**config.mk**
```make
export PLATFORM = asap7
export DESIGN_NAME = muldiv_sequencer_flat
export DESIGN_NICKNAME = d
export VERILOG_FILES = /design/src/rtl/muldiv_pkg.sv /design/src/rtl/muldiv_sequencer_if.sv /design/src/rtl/muldiv_iter.sv /design/src/rtl/muldiv_sequencer.sv /design/src/flat_wrapper.sv
export SDC_FILE = /design/constraint.sdc
export NUM_CORES = 1
export LEC_CHECK = 0
export ABC_AREA = 1
export BUFFER_PORTS_ARGS = -buffer_cell BUFx2_ASAP7_75t_R
export CAP_MARGIN = 20
export CORE_UTILIZATION = 30
export CORNER = BC
export CTS_BUF_LIST = BUFx8_ASAP7_75t_R
export CTS_CLUSTER_SIZE = 16
export DETAILED_ROUTE_END_ITERATION = 6
export SLEW_MARGIN = 20
export SYNTH_ARGS = -nofsm -noshare
export SYNTH_HDL_FRONTEND = slang
export SYNTH_SLANG_ARGS = --single-unit
```
**constraint.sdc**
```tcl
# times in ps, capacitances in fF
create_clock -name clk -period 460 [get_ports clk]
set_input_delay 69 -clock clk [delete_from_list [all_inputs] [get_ports clk]]
set_output_delay 69 -clock clk [all_outputs]
set_load 3 [all_outputs]
```
**src/rtl/muldiv_pkg.sv**
```systemverilog
// Shared definitions for the multiply/divide sequencer: op encodings,
// FSM state type and the default datapath width.
package muldiv_pkg;

  localparam int WIDTH_DEFAULT = 32;

  localparam logic [2:0] OP_MULT  = 3'd0;
  localparam logic [2:0] OP_MULTU = 3'd1;
  localparam logic [2:0] OP_DIV   = 3'd2;
  localparam logic [2:0] OP_DIVU  = 3'd3;
  localparam logic [2:0] OP_MTHI  = 3'd4;
  localparam logic [2:0] OP_MTLO  = 3'd5;

  typedef enum logic {
    ST_IDLE = 1'b0,
    ST_BUSY = 1'b1
  } state_t;

endpackage

```
**src/rtl/muldiv_sequencer_if.sv**
```systemverilog
// EX-stage <-> mul/div unit signal bundle; master is the pipeline side,
// slave is the sequencer.
interface muldiv_sequencer_if
  import muldiv_pkg::*;
#(
  parameter int WIDTH = WIDTH_DEFAULT
);

  logic             start;
  logic [2:0]       op;
  logic [WIDTH-1:0] rs_val;
  logic [WIDTH-1:0] rt_val;
  logic             rd_req;
  logic             flush;
  logic             busy;
  logic             done;
  logic             stall;
  logic [WIDTH-1:0] hi;
  logic [WIDTH-1:0] lo;

  modport master (
    output start, op, rs_val, rt_val, rd_req, flush,
    input  busy, done, stall, hi, lo
  );

  modport slave (
    input  start, op, rs_val, rt_val, rd_req, flush,
    output busy, done, stall, hi, lo
  );

endinterface

```
**src/rtl/muldiv_iter.sv**
```systemverilog
// One combinational step of the unsigned shift-add multiply or the
// restoring divide, operating on the {acc,low} register pair.
module muldiv_iter
  import muldiv_pkg::*;
#(
  parameter int WIDTH = WIDTH_DEFAULT
) (
  input  logic             is_div,
  input  logic [WIDTH-1:0] acc,
  input  logic [WIDTH-1:0] low,
  input  logic [WIDTH-1:0] operand,
  output logic [WIDTH-1:0] acc_next,
  output logic [WIDTH-1:0] low_next
);

  logic [WIDTH:0]   sum;
  logic [WIDTH:0]   shifted;
  logic [WIDTH+1:0] diff;

  // Multiply consumes the multiplier LSB-first from low; divide shifts the
  // dividend MSB-first out of low into acc and shifts quotient bits back in.
  always_comb begin
    sum      = {1'b0, acc} + (low[0] ? {1'b0, operand} : '0);
    shifted  = {acc, low[WIDTH-1]};
    diff     = {1'b0, shifted} - {2'b00, operand};
    acc_next = sum[WIDTH:1];
    low_next = {sum[0], low[WIDTH-1:1]};
    if (is_div) begin
      if (diff[WIDTH+1:WIDTH] == 2'b00) begin
        acc_next = diff[WIDTH-1:0];
        low_next = {low[WIDTH-2:0], 1'b1};
      end else begin
        acc_next = shifted[WIDTH-1:0];
        low_next = {low[WIDTH-2:0], 1'b0};
      end
    end
  end

endmodule

```
**src/rtl/muldiv_sequencer.sv**
```systemverilog
// Multi-cycle MULT/MULTU/DIV/DIVU unit owning the HI/LO pair; also
// services MTHI/MTLO and stalls EX while a sequence is in flight.
module muldiv_sequencer
  import muldiv_pkg::*;
#(
  parameter int WIDTH = WIDTH_DEFAULT
) (
  input  logic            clk,
  input  logic            rst_n,
  muldiv_sequencer_if.slave bus
);

  localparam int               CNT_W = $clog2(WIDTH);
  localparam logic [CNT_W-1:0] LAST  = CNT_W'(WIDTH - 1);

  state_t           state;
  state_t           state_next;
  logic [CNT_W-1:0] cnt;
  logic [WIDTH-1:0] acc;
  logic [WIDTH-1:0] low;
  logic [WIDTH-1:0] operand;
  logic [WIDTH-1:0] rs_hold;
  logic [WIDTH-1:0] hi_q;
  logic [WIDTH-1:0] lo_q;
  logic             sign_a;
  logic             sign_b;
  logic             is_div;
  logic             div_zero;
  logic             done_q;

  logic             accept;
  logic             is_muldiv;
  logic             signed_op;
  logic             last_iter;
  logic [WIDTH-1:0] mag_rs;
  logic [WIDTH-1:0] mag_rt;
  logic [WIDTH-1:0] acc_next;
  logic [WIDTH-1:0] low_next;
  logic [2*WIDTH-1:0] prod;
  logic [2*WIDTH-1:0] prod_fix;
  logic [WIDTH-1:0] hi_res;
  logic [WIDTH-1:0] lo_res;

  muldiv_iter #(.WIDTH(WIDTH)) u_iter (
    .is_div   (is_div),
    .acc      (acc),
    .low      (low),
    .operand  (operand),
    .acc_next (acc_next),
    .low_next (low_next)
  );

  assign accept    = bus.start & ~bus.flush;
  assign is_muldiv = (bus.op <= OP_DIVU);
  assign signed_op = (bus.op == OP_MULT) || (bus.op == OP_DIV);
  assign mag_rs    = (signed_op & bus.rs_val[WIDTH-1]) ? -bus.rs_val : bus.rs_val;
  assign mag_rt    = (signed_op & bus.rt_val[WIDTH-1]) ? -bus.rt_val : bus.rt_val;
  assign last_iter = (cnt == LAST);

  always_ff @(posedge clk or negedge rst_n) begin
    if (!rst_n) state <= ST_IDLE;
    else        state <= state_next;
  end

  always_comb begin
    state_next = state;
    case (state)
      ST_IDLE: if (accept && is_muldiv) state_next = ST_BUSY;
      ST_BUSY: if (bus.flush || last_iter) state_next = ST_IDLE;
      default: state_next = ST_IDLE;
    endcase
  end

  always_comb begin
    bus.busy  = (state == ST_BUSY);
    bus.stall = (state == ST_BUSY) & (bus.start | bus.rd_req);
  end

  assign bus.done = done_q;
  assign bus.hi   = hi_q;
  assign bus.lo   = lo_q;

  // Sign fix-up of the final iteration; a zero divisor bypasses it so HI
  // returns the dividend exactly as it was issued.
  always_comb begin
    prod     = {acc_next, low_next};
    prod_fix = (sign_a ^ sign_b) ? -prod : prod;
    hi_res   = prod_fix[2*WIDTH-1:WIDTH];
    lo_res   = prod_fix[WIDTH-1:0];
    if (div_zero) begin
      hi_res = rs_hold;
      lo_res = '1;
    end else if (is_div) begin
      hi_res = sign_a ? -acc_next : acc_next;
      lo_res = (sign_a ^ sign_b) ? -low_next : low_next;
    end
  end

  always_ff @(posedge clk or negedge rst_n) begin
    if (!rst_n) begin
      cnt      <= '0;
      acc      <= '0;
      low      <= '0;
      operand  <= '0;
      rs_hold  <= '0;
      hi_q     <= '0;
      lo_q     <= '0;
      sign_a   <= 1'b0;
      sign_b   <= 1'b0;
      is_div   <= 1'b0;
      div_zero <= 1'b0;
      done_q   <= 1'b0;
    end else begin
      done_q <= 1'b0;
      if (state == ST_IDLE) begin
        if (accept) begin
          case (bus.op)
            OP_MULT, OP_MULTU, OP_DIV, OP_DIVU: begin
              cnt      <= '0;
              acc      <= '0;
              low      <= mag_rs;
              operand  <= mag_rt;
              rs_hold  <= bus.rs_val;
              sign_a   <= signed_op & bus.rs_val[WIDTH-1];
              sign_b   <= signed_op & bus.rt_val[WIDTH-1];
              is_div   <= bus.op[1];
              div_zero <= bus.op[1] & (bus.rt_val == '0);
            end
            OP_MTHI: hi_q <= bus.rs_val;
            OP_MTLO: lo_q <= bus.rs_val;
            default: ;
          endcase
        end
      end else if (!bus.flush) begin
        acc <= acc_next;
        low <= low_next;
        cnt <= cnt + CNT_W'(1);
        if (last_iter) begin
          hi_q   <= hi_res;
          lo_q   <= lo_res;
          done_q <= 1'b1;
        end
      end
    end
  end

endmodule

```
**src/flat_wrapper.sv**
```systemverilog
// flat-port wrapper written by rule: the top's interface ports become plain ports
module muldiv_sequencer_flat import muldiv_pkg::*;
#(
  parameter int WIDTH = WIDTH_DEFAULT
)
  (clk, rst_n, bus_start, bus_op, bus_rs_val, bus_rt_val, bus_rd_req, bus_flush, bus_busy, bus_done, bus_stall, bus_hi, bus_lo);
  muldiv_sequencer_if #(.WIDTH(WIDTH)) bus_i ();
  input  logic clk;
  input  logic rst_n;
  input wire logic [$bits(bus_i.start)-1:0] bus_start;
  input wire logic [$bits(bus_i.op)-1:0] bus_op;
  input wire logic [$bits(bus_i.rs_val)-1:0] bus_rs_val;
  input wire logic [$bits(bus_i.rt_val)-1:0] bus_rt_val;
  input wire logic [$bits(bus_i.rd_req)-1:0] bus_rd_req;
  input wire logic [$bits(bus_i.flush)-1:0] bus_flush;
  output wire logic [$bits(bus_i.busy)-1:0] bus_busy;
  output wire logic [$bits(bus_i.done)-1:0] bus_done;
  output wire logic [$bits(bus_i.stall)-1:0] bus_stall;
  output wire logic [$bits(bus_i.hi)-1:0] bus_hi;
  output wire logic [$bits(bus_i.lo)-1:0] bus_lo;
  assign bus_i.start = bus_start;
  assign bus_i.op = bus_op;
  assign bus_i.rs_val = bus_rs_val;
  assign bus_i.rt_val = bus_rt_val;
  assign bus_i.rd_req = bus_rd_req;
  assign bus_i.flush = bus_flush;
  assign bus_busy = bus_i.busy;
  assign bus_done = bus_i.done;
  assign bus_stall = bus_i.stall;
  assign bus_hi = bus_i.hi;
  assign bus_lo = bus_i.lo;
  muldiv_sequencer #(.WIDTH(WIDTH)) u_core (.clk(clk), .rst_n(rst_n), .bus(bus_i));
endmodule
```
==> metrics.txt, run 1 <==
status finished, final reports clean; WL M2 about 3.7 mm; power density over the cells 17810 nW/um^2; cell with the most instances after synthesis INVx1; Reg2Reg Depth 21; Critical Path Max Stage Delay 43 ps; Commonest cells post-synth INVx1 (372), NOR2x1 (304), NAND2x1 (278); max_cap viols 0; WS Path Type reg -> reg; Worst Setup SP u_core.low[31]; via count 25880; WP data arrival ~500 ps; Critical Path Source Type flip-flop; Synth area leader DFFASRHQNx1; Hold Vio Cnt, Final 0; 1st-iter DRT viols 473; critical path endpoint u_core.bus.hi[12]; gpl congestion 0.6282; Seq/Total Area, Yosys 0.2397; TritonRoute pass-1 iters 4; yosys warns 1; CTS clk-pin slew, worst paths between 10 and 15 ps; critical path endpoint category flip-flop; largest net degree at the start of global routing 95; relative slew slack 0.2681; FFs w/ async S/R, synth 1.000; core area 1059 um^2; Max Root-Sink Buffers 3; critical-path maximum fanout 14; Power Total between 6 and 7 mW; Buf/Inv on CP 3; P_leak 201.9 nW; synthesized area per cell 0.1163 um^2; Critical-path top delay cell DFFASRHQNx1; Reg area 76.95 um^2; starting density of the core 0.3033; Hold Crit Class in -> reg; share of post-route cells with drive strength above 1 0.2568; Die Width 34.72 um; Synth cell types 47; Detail Route Antenna Nets 0; dpl cells 3350; Max VDD drop 6688 uV; ant diodes 0; Critical Path Most Common Cell NOR2x1; Synth area leaders DFFASRHQNx1 (24%), NOR2x1 (8.3%), NAND2x1 (7.6%), AO21x1 (7.4%), OAI21x1 (7.1%); M3 routed wirelength 5.026 mm; total wire length 9.740 mm; Final nets 3158; DP Worst Slack 21.38 ps; Area Growth Syn to Fin 9.699%; clock root buffer BUFx8; Total GRT Usage 0.09508; vias in the first global route 22790; crit path cell chain INVx1, NOR2x1, FAx1, INVx1, NOR2x1, OAI21x1, OAI21x1, AOI21x1, OAI21x1, XOR2x2, BUFx3, NAND2x1, AOI21x1, NAND2x1, NOR2x1, NAND2x1, NOR2x1, OA21x2, XOR2x2, AO21x1, AOI22x1; Residual DRC 0; I/O Pins 139; # clock sinks 203; family with the most delay on the worst path compound AO/OA/AOI/OAI gates; RSZ-0062 raised after global routing true; top cell type's share of synthesized area 0.2397; Mapped Cells between 2000 and 3000; area of the multi-input gates 215.8 um^2; ys flop type DFFASRHQNx1; worst setup margin 10.70 ps; vias per cell 7.603; Finished Layout Cells 3404; minimum clock period 449.3 ps; Clock Latency Late Sink 69 ps; CTS tree built; die area 1205 um^2; die height around 35 um; wire length on M4 805 um; fin. max-slew vios 0; final setup vio count 0; FF-to-FF setup slack 11 ps; Buffers on Ports 138; TritonCTS Buffers 26; drt wl/cell 2.861 um; Worst R2R End u_core.bus.hi[12]; Levels on crit path 21; cell area after synthesis 321.1 um^2; first-pass GRT wire length ~14 mm; post-layout util 0.3328; GRT overflow 0; Hold Crit Depth 2; CP required slightly above 500 ps; Row Count 120; flops & latches, synth approximately 200; fillers 5309; RR Startpoint u_core.low[31]; worst-margin pin slew 234.2 ps; hpwl dp 7.756 mm; WHS 17.13 ps; Max H-tree Level 1; clock skew 5.230 ps; Fmax between 2000 and 2500 MHz; Period Utilization, post-route 0.9767
[layout by cell type, fill, tap and decap left out, types with 137 or more instances in the layout]
| master | synthesis | final |
|---|---|---|
| AO21x1 | 270 | 270 |
| NOR2x1 | 304 | 303 |
| BUFx2 | 94 | 137 |
| AND2x2 | 171 | 171 |
| OAI21x1 | 196 | 196 |
| TIEHIx1 | 1 | 203 |
| DFFASRHQNx1 | 203 | 203 |
| NAND2x1 | 278 | 278 |
| AOI21x1 | 192 | 192 |
| INVx1 | 372 | 375 |
[routing by layer]
metal | global-route usage | up-vias | share of wire
M7 | 0 | - | 0
M6 | 0 | 0 | 0
M1 | - | 9469 | -
M4 | 0.01519 | 201 | 0.083
M5 | 0.01500 | 2 | 0.023
M3 | 0.2081 | 1539 | 0.52
M2 | 0.2202 | 14670 | 0.38
[repair_timing]
action / in CTS / in global routing
gates resized for setup: 0 / 1
hold endpoints to repair: 0 / 0
hold buffers: 0 / 0
setup endpoints to repair: 0 / 12
setup buffers: 0 / 7
[how the worst min path moves through the flow]
stage / startpoint / slack, ps / endpoint
finish: bus_rs_val[12] / 17 / u_core.rs_hold[12]
global route: bus_rs_val[12] / 13 / u_core.rs_hold[12]
CTS: bus_rs_val[12] / 13 / u_core.rs_hold[12]
detailed placement: u_core.bus.lo[9] / 38 / u_core.bus.lo[9]
global placement: u_core.bus.lo[13] / 38 / u_core.bus.lo[13]
floorplan: u_core.bus.hi[0] / 37 / u_core.bus.hi[0]
[report_power, final]
part	total [mW]	switching (mW)	leakage, nW	internal [mW]
registers	1.06	0.208	23.3	0.851
clock network	0.611	0.278	5.54	0.333
logic	4.60	2.77	173	1.83
total	6.27	3.26	202	3.01
[final cells by class]
cell class              count  area share
clock buffers              33     0.01639
clock inverters            14    0.002484
inverters                 389     0.04922
multi-input cells        2042      0.6127
flip-flops and latches    203      0.2185
well taps                 301     0.02492
tie cells                 203     0.02521
repair buffers            219     0.05058
[worst register-to-register path, stage delays in order, from the launching register on]
cell and delay (ps):
DFFASRHQNx1 43, INVx1 13, NOR2x1 16, FAx1 25, INVx1 12, NOR2x1 10
OAI21x1 11, OAI21x1 19, AOI21x1 16, OAI21x1 14, XOR2x2 39, BUFx3 28
NAND2x1 9, AOI21x1 23, NAND2x1 21, NOR2x1 17, NAND2x1 22, NOR2x1 19
OA21x2 21, XOR2x2 24, AO21x1 22, AOI22x1 12
[sequential cells by signal (all words and copies together) (netlist names)]
register and flops:
u_core.acc 32, u_core.div_zero 1, u_core.bus.lo 32, u_core.operand 32, u_core.bus.hi 32, u_core.cnt 5
u_core.is_div 1, u_core.low 32, u_core.bus.done 1, u_core.sign_b 1, u_core.rs_hold 32, u_core.bus.busy 1
u_core.sign_a 1
[per-stage QoR]
step | setup TNS [ps] | instance area (um^2)
floorplan | 0 | 329.9
global placement | 0 | 344.9
detailed placement | 0 | 344.9
CTS | 0 | 351.6
global route | -3.982 | 352.2
finish | 0 | 352.2
[kinds of logic (layout without fill, tap and decap cells)]
family	after synthesis	count (layout)	synth area share
adder cells (fa/ha/maj)	4	4	0.002089
XOR/XNOR	136	136	0.06811
AND/OR/NAND/NOR	1019	1019	0.3022
flip-flops	203	203	0.2397
buffers and inverters	515	655	0.08823
other	1	203	0.0001362
AO/OA/AOI/OAI	883	883	0.2996
(Power assumes the default switching activity.)
==> run 2, diff against run 1 <==
--- a/config.mk
+++ b/config.mk
@@ -13,6 +13,7 @@
 export CTS_BUF_LIST = BUFx8_ASAP7_75t_R
 export CTS_CLUSTER_SIZE = 16
 export DETAILED_ROUTE_END_ITERATION = 6
+export RECOVER_POWER = 50
 export SLEW_MARGIN = 20
 export SYNTH_ARGS = -nofsm -noshare
 export SYNTH_HDL_FRONTEND = slang
==> run 2 against run 1 <==
- first-iteration DRC count up 6.6%
- largest cell class unchanged
- sequential power about the same
- die area unchanged
- routed wire length about the same
==> metrics.txt, run 2 (same netlist as run 1, synthesis figures left out) <==
hpwl dp 7.756 mm (unchanged); clock skew 5.286 ps (+0.05610 ps); WP data arrival 499 ps (about the same); status finished, final reports clean; WS Path Type reg -> reg; Period Utilization, post-route 0.9744 (-0.002317); RSZ-0062 raised after global routing true; TritonRoute pass-1 iters 4 (unchanged); vias in the first global route 22790 (unchanged); fin area 352.0 um^2 (about the same); total negative slack 0 ps (unchanged); switching power 3.262 mW (about the same); Critical Path Source Type flip-flop; clock root buffer BUFx8; total wire length 9.745 mm (about the same); Clk pwr share 0.097 (about the same); GRT overflow 0 (unchanged); final setup vio count 0 (unchanged); Hold Crit Depth 2 (unchanged); relative slew slack 0.2127 (-0.05545); largest net degree at the start of global routing 95 (unchanged); Detail Route Antenna Nets 0 (unchanged); post-layout util 0.3326 (about the same); Reg2Reg Depth 21 (unchanged); gpl congestion 0.6282 (unchanged); Final nets 3158 (unchanged); Clock Latency Late Sink 69 ps (about the same); via count 25880 (+0.012%); Placed Area 344.9 um^2 (unchanged); Hold Crit Class in -> reg; Hold Vio Cnt, Final 0 (unchanged); DP Worst Slack 21.38 ps (unchanged); die area 1205 um^2 (unchanged); commonest non-fill, non-tap cell in the layout INVx1; Switching Fraction 0.5199 (about the same); sequential power share 0.169 (about the same); ant diodes 0 (unchanged); starting density of the core 0.3033 (unchanged); CTS tree built; die height 34.72 um (unchanged); Die Width 34.72 um (unchanged); fillers 5314 (+0.094%); Row Count 120 (unchanged); 1st-iter DRT viols 504 (+6.6%); max_cap viols 0 (unchanged); P_leak 201.6 nW (-0.14%); Max Root-Sink Buffers 3 (unchanged); worst setup margin 11.77 ps (+1.066 ps); Residual DRC 0 (unchanged); CTS clk-pin slew, worst paths 12 ps (about the same); critical path endpoint category flip-flop; most frequent cells in the layout INVx1 (375), NOR2x1 (303), NAND2x1 (278); # clock sinks 203 (unchanged); minimum clock period 448.2 ps (-1.066 ps); CP required 511 ps (about the same); core area 1059 um^2 (unchanged); share of post-route cells with drive strength above 1 0.2568 (unchanged); worst-margin pin slew 251.9 ps (+17.74 ps); critical-path maximum fanout 14 (unchanged); Area Growth Syn to Fin 9.631% (about the same); vias per cell 7.604 (about the same); first-pass GRT wire length 14.06 mm (unchanged); Fmax 2231 MHz (+0.24%); power density over the cells 17830 nW/um^2 (about the same); Buffers on Ports 138 (unchanged); WHS 17.03 ps (-0.1020 ps); fin. max-slew vios 0 (unchanged); Max H-tree Level 1 (unchanged); I/O Pins 139 (unchanged); Max VDD drop 6679 uV (-0.14%); Internal Power 3.013 mW (about the same); combinational share of power 0.733 (about the same); Total GRT Usage 0.09508 (unchanged); TritonCTS Buffers 26 (unchanged); CTS Hold Bufs 0 (unchanged); drt wl/cell 2.863 um (about the same)
run 2: routing by layer:
layer  track usage  routed length [um]  up-vias
M1               -                   -     9469
M2          0.2202                3693    14680
M3          0.2081                5027     1553
M4         0.01519                 805      183
M5         0.01500                 218        0
M6               0                   0        0
M7               0                   0        -
run 2: final cells by class:
cell class                 count  area [um^2]  area share
clock buffer                  33        5.774     0.01640
clock inverter                14       0.8748    0.002485
inverter                     389        17.34     0.04925
multi-input combinational   2042        215.8      0.6131
sequential                   203        76.95      0.2186
tap                          301        8.777     0.02493
tie                          203        8.879     0.02522
timing repair buffer         219        17.60     0.04999
run 2: final timing paths:
check / start / end / slack, ps
worst max-delay path: u_core.low[31] / u_core.bus.hi[12] / 12
worst min-delay path: bus_rs_val[12] / u_core.rs_hold[12] / 17
worst max register to register: u_core.low[31] / u_core.bus.hi[12] / 12
worst min register to register: u_core.bus.lo[13] / u_core.bus.lo[13] / 38
max in group asynchronous: rst_n / u_core.rs_hold[27] / 249
min in group asynchronous: rst_n / u_core.bus.done / 44
run 2: worst max-delay path, cell delays in order (launching register included):
cell	delay (ps)
DFFASRHQNx1	43
INVx1	13
NOR2x1	15
FAx1	24
INVx1	12
NOR2x1	10
OAI21x1	11
OAI21x1	19
AOI21x1	14
OAI21x1	14
XOR2x2	39
BUFx3	23
NAND2x1	9
AOI21x1	22
NAND2x1	19
NOR2x1	17
NAND2x1	21
NOR2x1	18
OA21x2	20
XOR2x2	24
AO21x1	20
AOI22x1	12
run 2: metrics by stage:
step | cells | total power, mW
2_1_floorplan | 2963 | 4.945
3_3_place_gp | 3350 | 5.596
3_5_place_dp | 3350 | 5.601
4_1_cts | 3397 | 6.218
5_1_grt | 3404 | 6.481
6_report | 3404 | 6.275
run 2: power by group through the flow:
stage | sequential, mW | combinational [mW] | clock (mW)
floorplan | 1.02 | 3.93 | 0
global placement | 1.07 | 4.52 | 0
detailed placement | 1.07 | 4.53 | 0
CTS | 1.06 | 4.54 | 0.616
global route | 1.07 | 4.77 | 0.642
finish | 1.06 | 4.60 | 0.612
run 2: what timing repair did:
action                                  in CTS  in global routing
endpoints found under the setup margin       0                 12
setup buffers                                0                  7
gates resized for setup                      0                  1
==> run 3, diff against run 2 <==
==> constraint.sdc (replaced) <==
# times in ps, capacitances in fF
create_clock -name clk -period 460 [get_ports clk]
set_input_delay 69 -clock clk [delete_from_list [all_inputs] [get_ports clk]]
set_output_delay 69 -clock clk [all_outputs]
set_load 10 [all_outputs]
==> run 3 against run 2 <==
- die area unchanged
- routed wire length increased by 0.27%
- sequential power about the same
- first-iteration DRC count increased by 0.40%
- total power increased by 2.1%
- critical path depth increased by 1
- clock-buffer cell count decreased by 4
- register-to-register slack improved by 6 ps
- sequential share of layout area about the same
- worst setup slack improved by 5.9 ps
- combinational power increased by 4%
==> metrics.txt, run 3 (same netlist as run 1, synthesis figures left out) <==
P_leak 201.9 nW (+0.18%); Max H-tree Level 1 (unchanged); drt wl/cell 2.868 um (+0.18%); clock skew 5.059 ps (-0.2271 ps); Buffers on Ports 138 (unchanged); status finished, final reports clean; core area 1059 um^2 (unchanged); minimum clock period 442.3 ps (-5.920 ps); via count 25810 (-0.28%); FF-to-FF setup slack 18 ps (+6 ps); WP data arrival 494 ps (-5 ps); CTS tree built; total negative slack 0 ps (unchanged); WL M2 3.634 mm (-1.6%); 1st-iter DRT viols 506 (+0.40%); wire length on M4 840 um (+4.3%); hpwl dp 7.817 mm (+0.78%); CP required 512 ps (about the same); Die Width 34.72 um (unchanged); Final nets 3166 (+0.25%); Critical Path Source Type flip-flop; vias per cell 7.576 (-0.37%); Period Utilization, post-route 0.9616 (-0.01287); critical-path maximum fanout 20 (+6); power density over the cells 18190 nW/um^2 (+2.1%); M3 routed wirelength 5.082 mm (+1.1%); fin. max-slew vios 0 (unchanged); Power Total 6.404 mW (+2.1%); Clock Latency Late Sink 68 ps (about the same); first-pass GRT wire length 14.06 mm (about the same); Residual DRC 0 (unchanged); relative slew slack 0.2296 (+0.01697); critical path endpoint category flip-flop; Hold Crit Depth 2 (unchanged); start point of the worst min-delay path bus_rs_val[10]; die height 34.72 um (unchanged); TritonCTS Buffers 26 (unchanged); # clock sinks 203 (unchanged); Hold Crit Class in -> reg; Reg2Reg Depth 22 (+4.8%); Area Growth Syn to Fin 9.626% (about the same); I/O Pins 139 (unchanged); max_cap viols 0 (unchanged); dpl cells 3353 (+0.090%); gpl congestion 0.6212 (-1.1%); final setup vio count 0 (unchanged); Hold EP u_core.rs_hold[10]; Total GRT Usage 0.09526 (+0.0001820); starting density of the core 0.3033 (unchanged); clock root buffer BUFx8; Reg area 76.95 um^2 (unchanged); Max Root-Sink Buffers 3 (unchanged); ant diodes 0 (unchanged); vias in the first global route 22660 (-0.59%); Detail Route Antenna Nets 0 (unchanged); largest net degree at the start of global routing 96 (+1.1%); GRT overflow 0 (unchanged); Worst R2R End u_core.bus.hi[21]; worst-margin pin slew 246.5 ps (-5.430 ps); RR Startpoint u_core.low[0]; Hold Vio Cnt, Final 0 (unchanged); total wire length 9.771 mm (+0.27%); fin area 352.0 um^2 (about the same); commonest non-fill, non-tap cell in the layout INVx1; CTS clk-pin slew, worst paths 12 ps (about the same); WS Path Type reg -> reg; TritonRoute pass-1 iters 6 (+2); Fmax 2261 MHz (+1.3%); share of post-route cells with drive strength above 1 0.2572 (+0.0003958); Worst Setup SP u_core.low[0]; Row Count 120 (unchanged); Finished Layout Cells 3407 (+0.088%); fillers 5412 (+1.8%); Placed Area 345.3 um^2 (+0.11%); Max VDD drop 8088 uV (+21%); area of the multi-input gates 215.8 um^2 (about the same); most frequent cells in the layout INVx1 (375), NOR2x1 (304), NAND2x1 (278); die area 1205 um^2 (unchanged)
==> run 3: stage by stage <==
step | hold slack [ps] | worst slack [ps] | util
floorplan | 36.88 | 34.35 | -
global placement | 38.12 | 23.31 | 0.3262
detailed placement | 38.29 | 21.28 | 0.3262
CTS | 13.37 | 17.73 | 0.3317
global route | 14.85 | -0.4546 | 0.3325
finish | 17.44 | 17.69 | 0.3325
==> run 3: worst max-delay path, stage by stage, from the launching register on <==
cell	delay (ps)
DFFASRHQNx1	42
BUFx6f	22
BUFx6f	21
NOR2x1	17
AND2x2	22
NOR2x1	18
NAND2x1	22
NOR2x1	21
AND2x2	23
INVx1	8
AOI21x1	12
OAI21x1	13
AOI21x1	11
AOI21x1	30
NAND2x2	16
NOR2x1	12
NAND2x1	13
AND2x2	20
NOR3x1	16
OAI21x1	10
NAND2x1	11
OAI21x1	15
AOI21x1	11
==> run 3: worst max-delay path by stage <==
stage,to,slack [ps],cells past startpoint
finish,u_core.bus.hi[21],18,22
floorplan,u_core.bus.hi[20],34,24
CTS,u_core.bus.hi[15],18,20
detailed placement,u_core.bus.hi[15],21,22
global route,u_core.bus.hi[26],-0.5,24
global placement,u_core.bus.hi[15],23,22
==> run 3: layout make-up <==
cell class                 count  share of cell area
clock buffer                  29             0.01441
clock inverter                13            0.002154
inverter                     389             0.04929
multi-input combinational   2042              0.6130
sequential                   203              0.2186
tap                          301             0.02493
tie                          203             0.02522
timing repair buffer         227             0.05240
==> run 3: routing by layer <==
layer  track usage  share of wire
M2          0.2187           0.37
M3          0.2091           0.52
M4         0.01707          0.086
M5         0.01391          0.021
M6               0              0
M7       0.0005094        0.00051
==> run 3: report_power, final <==
part           internal [mW]  switching, mW  total [mW]
logic                   1.84           2.94        4.78
registers              0.852          0.208        1.06
clock network          0.293          0.269       0.562
total                   2.99           3.42        6.40
==> run 3: what timing repair did <==
item,4_1_cts,5_1_grt
hold buffers,0,0
hold endpoints to repair,0,0
gates resized for setup,0,2
setup endpoints to repair,0,16
setup buffers,0,12
